**config.mk**
```make
export PLATFORM = asap7
export DESIGN_NAME = t_ff_counter
export DESIGN_NICKNAME = d
export VERILOG_FILES = /design/src/rtl/t_ff_counter.sv
export SDC_FILE = /design/constraint.sdc
export NUM_CORES = 1
export LEC_CHECK = 0
export ABC_CLOCK_PERIOD_IN_PS = 845
export BUFFER_PORTS_ARGS = -buffer_cell BUFx2_ASAP7_75t_R
export CORE_MARGIN = 1.2
export CORE_UTILIZATION = 35
export CORNER = TC
export CTS_CLUSTER_DIAMETER = 10
export CTS_CLUSTER_SIZE = 10
export DETAILED_ROUTE_END_ITERATION = 8
export SYNTH_ARGS = -nofsm -noshare
export SYNTH_HDL_FRONTEND = slang
export SYNTH_SLANG_ARGS = --single-unit
```
**constraint.sdc**
```tcl
# times in ps, capacitances in fF
create_clock -name clk -period 845 [get_ports clk]
set_input_delay 84.5 -clock clk [delete_from_list [all_inputs] [get_ports clk]]
set_output_delay 84.5 -clock clk [all_outputs]
set_load 2 [all_outputs]
```
**src/rtl/t_ff_counter.sv**
```systemverilog
// ==== t_ff_counter : multi-bit toggle register / modulo up-down counter with parallel load (Rev 1.0) ====
// Optional build macro TFF_CNT_SATURATE_EN: counts clamp at 0 / MOD-1 instead of wrapping.
`default_nettype none

module t_ff_counter #(
  parameter int WIDTH     = 8,
  parameter int MOD       = 256,
  parameter int RESET_VAL = 0
) (
  input  logic             clk,
  input  logic             reset,
  input  logic             en,
  input  logic [1:0]       mode,
  input  logic [WIDTH-1:0] t,
  input  logic             load,
  input  logic [WIDTH-1:0] din,
  output logic [WIDTH-1:0] q,
  output logic             wrap,
  output logic             err
);

  localparam logic [1:0] MODE_HOLD   = 2'b00;
  localparam logic [1:0] MODE_TOGGLE = 2'b01;
  localparam logic [1:0] MODE_UP     = 2'b10;
  localparam logic [1:0] MODE_DOWN   = 2'b11;

  // One extra bit so that MOD = 2**WIDTH is representable for range checks.
  localparam logic [WIDTH:0]   MOD_EXT = (WIDTH+1)'(MOD);
  localparam logic [WIDTH-1:0] MAX_VAL = WIDTH'(MOD - 1);
  localparam logic [WIDTH-1:0] RST_Q   = WIDTH'(RESET_VAL);

`ifdef TFF_CNT_SATURATE_EN
  localparam bit SATURATE = 1'b1;
`else
  localparam bit SATURATE = 1'b0;
`endif

  logic [WIDTH-1:0] toggled;
  logic [WIDTH-1:0] q_next;
  logic             wrap_next;
  logic             err_next;
  logic             at_max;
  logic             at_zero;
  logic             din_ok;
  logic             toggled_ok;

  assign toggled    = q ^ t;
  assign at_max     = (q == MAX_VAL);
  assign at_zero    = (q == '0);
  assign din_ok     = ({1'b0, din} < MOD_EXT);
  assign toggled_ok = ({1'b0, toggled} < MOD_EXT);

  always_comb begin
    q_next    = q;
    wrap_next = 1'b0;
    err_next  = 1'b0;
    if (load) begin
      if (din_ok) begin
        q_next = din;
      end else begin
        q_next   = MAX_VAL;
        err_next = 1'b1;
      end
    end else if (en) begin
      case (mode)
        MODE_HOLD: begin
          q_next = q;
        end
        MODE_TOGGLE: begin
          // Out-of-range toggle results are rejected; q keeps its old value.
          if (toggled_ok) begin
            q_next = toggled;
          end else begin
            err_next = 1'b1;
          end
        end
        MODE_UP: begin
          if (at_max) begin
            wrap_next = 1'b1;
            q_next    = SATURATE ? q : '0;
          end else begin
            q_next = q + WIDTH'(1);
          end
        end
        MODE_DOWN: begin
          if (at_zero) begin
            wrap_next = 1'b1;
            q_next    = SATURATE ? q : MAX_VAL;
          end else begin
            q_next = q - WIDTH'(1);
          end
        end
        default: begin
          q_next = q;
        end
      endcase
    end
  end

  always_ff @(posedge clk or posedge reset) begin
    if (reset) begin
      q    <= RST_Q;
      wrap <= 1'b0;
      err  <= 1'b0;
    end else begin
      q    <= q_next;
      wrap <= wrap_next;
      err  <= err_next;
    end
  end

endmodule

`default_nettype wire
```
Word level (Yosys, flattened, before mapping). Cells that the tools add are included.

Add/sub/neg operators: 2. Equal/unequal tests: 5. Muxes and demuxes: 10. Bitwise operators: 1. Reduce and logical (&&, ||, !) cells: 4.

Operators with widths (number): $mux W8 (4); $pmux W8 S3 (1); $add A8 B1 Y8 const B (1); $eq A8 B8 Y1 const B (1); $logic_not A8 Y1 (1); $sub A8 B1 Y8 const B (1); $xor A8 B8 Y8 (1); $eq A2 B2 Y1 const B (2); $mux W1 (4); $eq A2 B1 Y1 const B (1); $logic_not A2 Y1 (1); $ne A2 B2 Y1 const B (1); $pmux W1 S2 (1); $reduce_and A2 Y1 (1); $reduce_bool A2 Y1 (1).

Register bits after elaboration: 9. Input port bits: 22. Output and inout port bits: 10.

Logic depth before layout (Yosys ltp). Gate-level depths: netlist of the first run.

Depth after elaboration: 5. Mapped depth: 6. Depth with buffers taken out: 5.

Worst setup path after synthesis of the first run. OpenSTA, ideal clock, no wires.

Path type: reg-to-reg. From: register q[1]. To: register q[7]. Arrival: 267.0 ps. Data required time: 836.3 ps. Path slack: 569.3 ps. Cell stages (with the launch flop): 6. Path buffers: 0. Period minus slack after synthesis: 275.7 ps. Cells stage by stage: DFFASRHQNx1 > OR4x2 > OR3x1 > AND3x1 > OR4x1 > AO32x1.

Longest elaborated chain between the ends: 5. Elaborated cells on any way between the ends: 9.

Ends and longest elaborated chain: from (decl) (RTL line 17) `output logic [WIDTH-1:0] q,`; from (signal assigned) (RTL line 106) `q <= q_next;`; $add A8 B1 Y8 (tied with other cells) (RTL line 82) `q_next = q + WIDTH'(1);`; $mux W8, on equally long branches (RTL line 78, 86); $pmux W8 S3 * (RTL line 65) `case (mode)`; $mux W8 * (RTL line 64) `end else if (en) begin`; $mux W8 * (RTL line 57) `if (load) begin`.

Mark *: on every way between the ends. The rest lies on a longest branch, timed or not. The select of a mux whose other input is x is not followed. A chain may end at the register's enable or synchronous reset.

Worst setup path in the final report of the first run. Same ends and word-level chain as after synthesis.

==> qor.yml, run 1 <==
drtPass1Iterations: 3
worstSetupPathType: "flip-flop to flip-flop"
maxCapViolCount: 0
ant_nets: 0
setup-violations-final: 0
ys_seq_area_share_pct: 24.9
clock_latency_ps: 39
fmax_ghz: 3.37
grt_max_degree: 15
whs_ps: 59.3
io_buffers: 30
utilization_pct: 47.0
seq_area_sq_um: 3.41
post-route-drc-count: 0
fin_skew_ps: 2.13
cts_hold_buf: 0
cts-htree-levels: 1
clkSinkCount: 9
synth.distinct_cells: 26
root_buffer: "BUFx2"
ys_seq_elements: 9
die-area_sq_um: 75.0
setup_tns_ps: 0
fin_crit_ps: 296
die_y_um: 8.66
grt_overflow: 0
slew_viol_final: 0
final_cell_mix: "BUFx2 (34), INVx1 (15), XNOR2x2 (10)"
layout-drive-gt1-share_pct: 44.7
leakage_nw: 11.2
grt.total_usage_pct: 5.52
row_count: 22
initial_utilization_pct: 37.2
stdcell_count: 196
max-slew-margin-rel_pct: 72.6
ff2ff_path_depth: 5
clockBufferDepth: 2
grt_pass1_wl_um: 533
final_area_sq_um: 17.3
grt_setup_unrepaired: "false"
placed_area_sq_um: 17.0
die_width_um: 8.66
cpPeakStageDelay_ps: 85
fill_cells: 221
grt_pass1_vias: 1139
cpMaxStageDelayCell: "DFFASRHQNx1"
drtIter0Drc: 39
crit_path_end_kind: "flip-flop"
status: "completed"
layout_commonest_cell: "BUFx2"
cts_resized: 0
pin_count: 32
vias_per_cell: 6.11
avgRoutedWirePerCell_um: 1.70
vias: 1197
ir_drop_mv: 0.602
arrival_ps: 330
worst_pin_slew_ps: 87.7
post-dp-hpwl_um: 270
power.total_mw: 0.0508
period_share_pct: 35.1
yosys_warnings: 1
crit_fanout: 7
dp_slack_ps: 525
wirelength_um: 333
syn_to_final_growth_pct: 26.2
synth_area_sq_um: 13.7
cts_tree: "built"
critPathLaunchType: "flip-flop"
dp_cells: 192
hp-class: "input port to asynchronous set/reset pin"
wl_m3_um: 153
postCtsSetupRepairBufs: 0
required_ps: 879
dr_wl_m4_um: 32
final_nets: 175
multiInputGateArea_sq_um: 9.00
finalHoldViolCount: 0
gp_congestion: 0.476
cts_made_buffers: 3
routedLengthm2_um: 123
synthCells: 117
p_per_area_nw_per_um2: 2930
worstPathCellList: "OR4x2, OR3x1, AND3x1, OR4x1, AO32x1"
diodes: 0
clk_pin_slew_ps: 19
core_area_sq_um: 36.9
setup_ws_ps: 549
syn_area_per_cell_sq_um: 0.117
==> routing by layer <==
layer  track usage (%)  up-vias  part of all wire, %
M3                10.1       87                   46
M5                3.26        0                  6.9
M4                1.46       20                  9.6
M1                   -      474                    -
M2                12.3      616                   37
M6                   0        0                    0
M7                   0        -                    0
==> power by group <==
| group | internal (mW) | leakage, nW | total (mW) | switching [mW] |
|---|---|---|---|---|
| combinational | 0.0139 | 9.39 | 0.0250 | 0.0111 |
| clock | 0.00479 | 0.273 | 0.00948 | 0.00469 |
| sequential | 0.0127 | 1.59 | 0.0164 | 0.00369 |
==> state kept, by name, summed over array words and instances (netlist names) <==
register / count
q: 8
wrap: 1
==> worst max-delay path: cells and delay by family, from the launching register on <==
kind | cells | cell delay [ps]
flops | 1 | 85
simple gates | 4 | 171
compound gates | 1 | 33
==> path summary, 6_finish.rpt <==
check | startpoint | to | slack, ps
hold / removal | reset | q[3]$_DFFE_PP0P_ | 59
setup reg to reg | q[1]$_DFFE_PP0P_ | q[7]$_DFFE_PP0P_ | 549
min in group clk | din[3] | q[3]$_DFFE_PP0P_ | 64
max in group asynchronous | reset | q[6]$_DFFE_PP0P_ | 765
hold reg to reg | q[7]$_DFFE_PP0P_ | q[7]$_DFFE_PP0P_ | 93
setup / recovery | q[1]$_DFFE_PP0P_ | q[7]$_DFFE_PP0P_ | 549
==> Yosys cell counts (all sizes together) <==
cell       number  share of area [%]
AND2            3                1.9
AND3            8                5.1
TIELO           1               0.32
AND5            1               0.85
AO21            9                5.7
OR2             7                4.5
AO32            5                4.3
OAI21           4                3.4
OA21            9                6.7
AND4            4                3.1
OR4             3                2.3
OR3             4                2.6
TIEHI           1               0.32
BUF             7                3.7
DFFASRHQN       9                 25
INV            16                5.2
XNOR2          10                 12
NOR2            4                2.6
AO22            1               0.96
AO221           5                5.3
NAND2           4                2.6
OA211           1               0.85
OA222           1                1.3
==> logic make-up after synthesis <==
family | count (synthesis) | share of synthesized area, %
buffers and inverters | 23 | 8.93
other | 2 | 0.638
XOR/XNOR | 10 | 11.7
AND/OR/NAND/NOR | 38 | 25.4
AO/OA/AOI/OAI | 35 | 28.5
flip-flops | 9 | 24.9
==> final cells by class <==
cell class                 count  share of cell area [%]
multi-input combinational     83                    51.9
sequential                     9                    19.7
timing repair buffer          30                    12.6
tap                           44                    7.41
inverter                      16                    4.12
tie                           10                    2.53
clock buffer                   4                    1.68
(Power assumes the default switching activity.)
==> run 2, diff against run 1 <==
--- a/config.mk
+++ b/config.mk
@@ -5,7 +5,7 @@
 export SDC_FILE = /design/constraint.sdc
 export NUM_CORES = 1
 export LEC_CHECK = 0
-export ABC_CLOCK_PERIOD_IN_PS = 845
+export ABC_CLOCK_PERIOD_IN_PS = 245
 export BUFFER_PORTS_ARGS = -buffer_cell BUFx2_ASAP7_75t_R
 export CORE_MARGIN = 1.2
 export CORE_UTILIZATION = 35
==> constraint.sdc (replaced) <==
# times in ps, capacitances in fF
create_clock -name clk -period 245 [get_ports clk]
set_input_delay 24.5 -clock clk [delete_from_list [all_inputs] [get_ports clk]]
set_output_delay 24.5 -clock clk [all_outputs]
set_load 2 [all_outputs]
==> run 2 against run 1 <==
Net effect:
- the flow now finishes with violations (negative hold slack, negative setup slack)
- clock power rose to 3.5 times the previous value
- clock-buffer cell count stayed put
- total power grew to 3.7 times the previous value
- clock skew up 0.70 ps
- register-to-register slack worse by 570 ps
- worst setup slack worse by 570 ps
- non-clock buffer count rose by 16
- first-iteration DRC count is 31% lower
- core utilization up 4.4 points
- routed wire length increased by 2.7%
- hold slack worse by 61 ps
- critical path depth is the same
- largest cell class unchanged
- largest power group unchanged
- highest routed layer unchanged
==> qor.yml, run 2 (synthesized netlist as in run 1, its figures left out) <==
drtPass1Iterations: 3  # unchanged
crit_fanout: 5  # was 7
placed_area_sq_um: 18.2  # was 17.0 sq um
utilization_pct: 51.4  # was 47.0%
clock_latency_ps: 40  # was 39 ps
period_share_pct: 107  # was 35.1%
worst_pin_slew_ps: 80.9  # was 87.7 ps
cts_hold_buf: 0  # unchanged
setup_ws_ps: -16.4  # was 549 ps
fmax_ghz: 3.83  # was 3.37 GHz
clk_pin_slew_ps: 20  # was 19 ps
violations: "negative hold slack, negative setup slack"
reg_top3: "q (8), wrap (1)"  # unchanged
max-slew-margin-rel_pct: 74.7  # was 72.6%
die_width_um: 8.66  # unchanged
initial_utilization_pct: 37.2  # unchanged
ir_drop_mv: 2.33  # was 0.602 mV
diodes: 0  # unchanged
vias_per_cell: 6.15  # was 6.11
drtIter0Drc: 27  # was 39
stdcell_count: 212  # was 196
fill_cells: 225  # was 221
cts_tree: "built"  # unchanged
root_buffer: "BUFx2"  # unchanged
grt_pass1_wl_um: 552  # was 533 um
dp_cells: 205  # was 192
pin_count: 32  # unchanged
io_buffers: 30  # unchanged
setup-violations-final: 4  # was 0
dp_slack_ps: -18.2  # was 525 ps
cts-htree-levels: 1  # unchanged
leakage_nw: 14.0  # was 11.2 nW
final_nets: 191  # was 175
cpMaxStageDelayCell: "DFFASRHQNx1"  # unchanged
grt_setup_unrepaired: "true"  # was false
top_register: "q"  # unchanged
finalHoldViolCount: 5  # was 0
final_area_sq_um: 19.0  # was 17.3 sq um
gp_congestion: 0.486  # was 0.476
final_cell_mix: "BUFx2 (34), INVx1 (15), BUFx3 (14)"  # was BUFx2 (34), INVx1 (15), XNOR2x2 (10)
clkSinkCount: 9  # unchanged
status: "complete, but fails checks"  # was completed
grt_overflow: 0  # unchanged
power.total_mw: 0.186  # was 0.0508 mW
grt_pass1_vias: 1257  # was 1139
p_per_area_nw_per_um2: 9840  # was 2930 nW/um^2
cts_made_buffers: 3  # unchanged
grt_max_degree: 14  # was 15
syn_to_final_growth_pct: 38.1  # was 26.2%
largest_reg_flops: 8  # unchanged
die_y_um: 8.66  # unchanged
whs_ps: -1.75  # was 59.3 ps
avgRoutedWirePerCell_um: 1.61  # was 1.70 um
vias: 1304  # was 1197
post-route-drc-count: 0  # unchanged
clockBufferDepth: 2  # unchanged
cp_top_family: "simple AND/OR/NAND/NOR gates"  # unchanged
die-area_sq_um: 75.0  # unchanged
critPathLaunchType: "flip-flop"  # unchanged
post-dp-hpwl_um: 270  # about the same
fin_skew_ps: 2.83  # was 2.13 ps
slew_viol_final: 0  # unchanged
cpPeakStageDelay_ps: 75  # was 85 ps
hp-class: "input port to asynchronous set/reset pin"  # unchanged
worstPathCellList: "OR4x2, OR3x1, AND3x1, OR4x1, AO32x1"  # unchanged
ant_nets: 0  # unchanged
fin_crit_ps: 261  # was 296 ps
core_area_sq_um: 36.9  # unchanged
layout-drive-gt1-share_pct: 50.6  # was 44.7%
critical_path_buf_inv_count: 0  # unchanged
crit_path_end_kind: "flip-flop"  # unchanged
grt.total_usage_pct: 5.80  # was 5.52%
worstSetupPathType: "flip-flop to flip-flop"  # unchanged
row_count: 22  # unchanged
wirelength_um: 342  # was 333 um
arrival_ps: 295  # was 330 ps
maxCapViolCount: 0  # unchanged
layout_commonest_cell: "BUFx2"  # unchanged
required_ps: 279  # was 879 ps
run 2: cell types whose count changed in the layout (fill, tap and decap cells not counted):
cell    previous run  this run
AND3x4             0         1
BUFx6f             0         2
AND3x1             8         7
BUFx3              0        14
run 2: per-layer routing:
layer	wire length [um]	GRT usage, %	up-vias
M7	0	0	-
M6	0	0	0
M5	25	3.66	0
M4	30	1.57	24
M3	164	11.4	80
M2	122	11.7	694
M1	-	-	506
run 2: through the flow:
step           hold WS (ps)  setup TNS, ps
3_5_place_dp           46.8          -64.2
6_report              -1.75          -45.2
4_1_cts               0.487          -42.0
5_1_grt               0.589          -69.1
2_1_floorplan          22.1          -70.9
3_3_place_gp           45.6          -53.2
run 2: power by group:
group | internal, mW | switching, mW
clock | 0.0165 | 0.0165
sequential | 0.0436 | 0.00671
combinational | 0.0568 | 0.0463
run 2: cell type report:
type                       instances  area (sq um)  share of cell area [%]
sequential                         9          3.41                    18.0
clock buffer                       4         0.292                    1.54
timing repair buffer              46          3.70                    19.5
multi-input combinational         83          9.11                    48.1
tap                               44          1.28                    6.77
tie                               10         0.437                    2.31
inverter                          16         0.714                    3.77
run 2: repair_timing:
| action | CTS | global route |
|---|---|---|
| pin swaps | 3 | 5 |
| endpoints found under the setup margin | 5 | 5 |
| gates resized for setup | 0 | 3 |
| setup buffers | 2 | 1 |
run 2: worst register-to-register path, stage by stage, from the launching register on:
cell,delay [ps]
DFFASRHQNx1,75
OR4x2,51
OR3x1,41
AND3x1,22
OR4x1,36
AO32x1,30
run 2: final timing paths:
path / startpoint / endpoint / slack [ps] / cells after the start
worst max-delay path: q[2]$_DFFE_PP0P_ / q[7]$_DFFE_PP0P_ / -16 / 5
max in group asynchronous: reset / q[7]$_DFFE_PP0P_ / 225 / 2
min in group clk: din[3] / q[3]$_DFFE_PP0P_ / 3 / 2
worst min-delay path: reset / q[2]$_DFFE_PP0P_ / -2 / 2
worst min register to register: q[7]$_DFFE_PP0P_ / q[7]$_DFFE_PP0P_ / 94 / 2
worst max register to register: q[2]$_DFFE_PP0P_ / q[7]$_DFFE_PP0P_ / -16 / 5
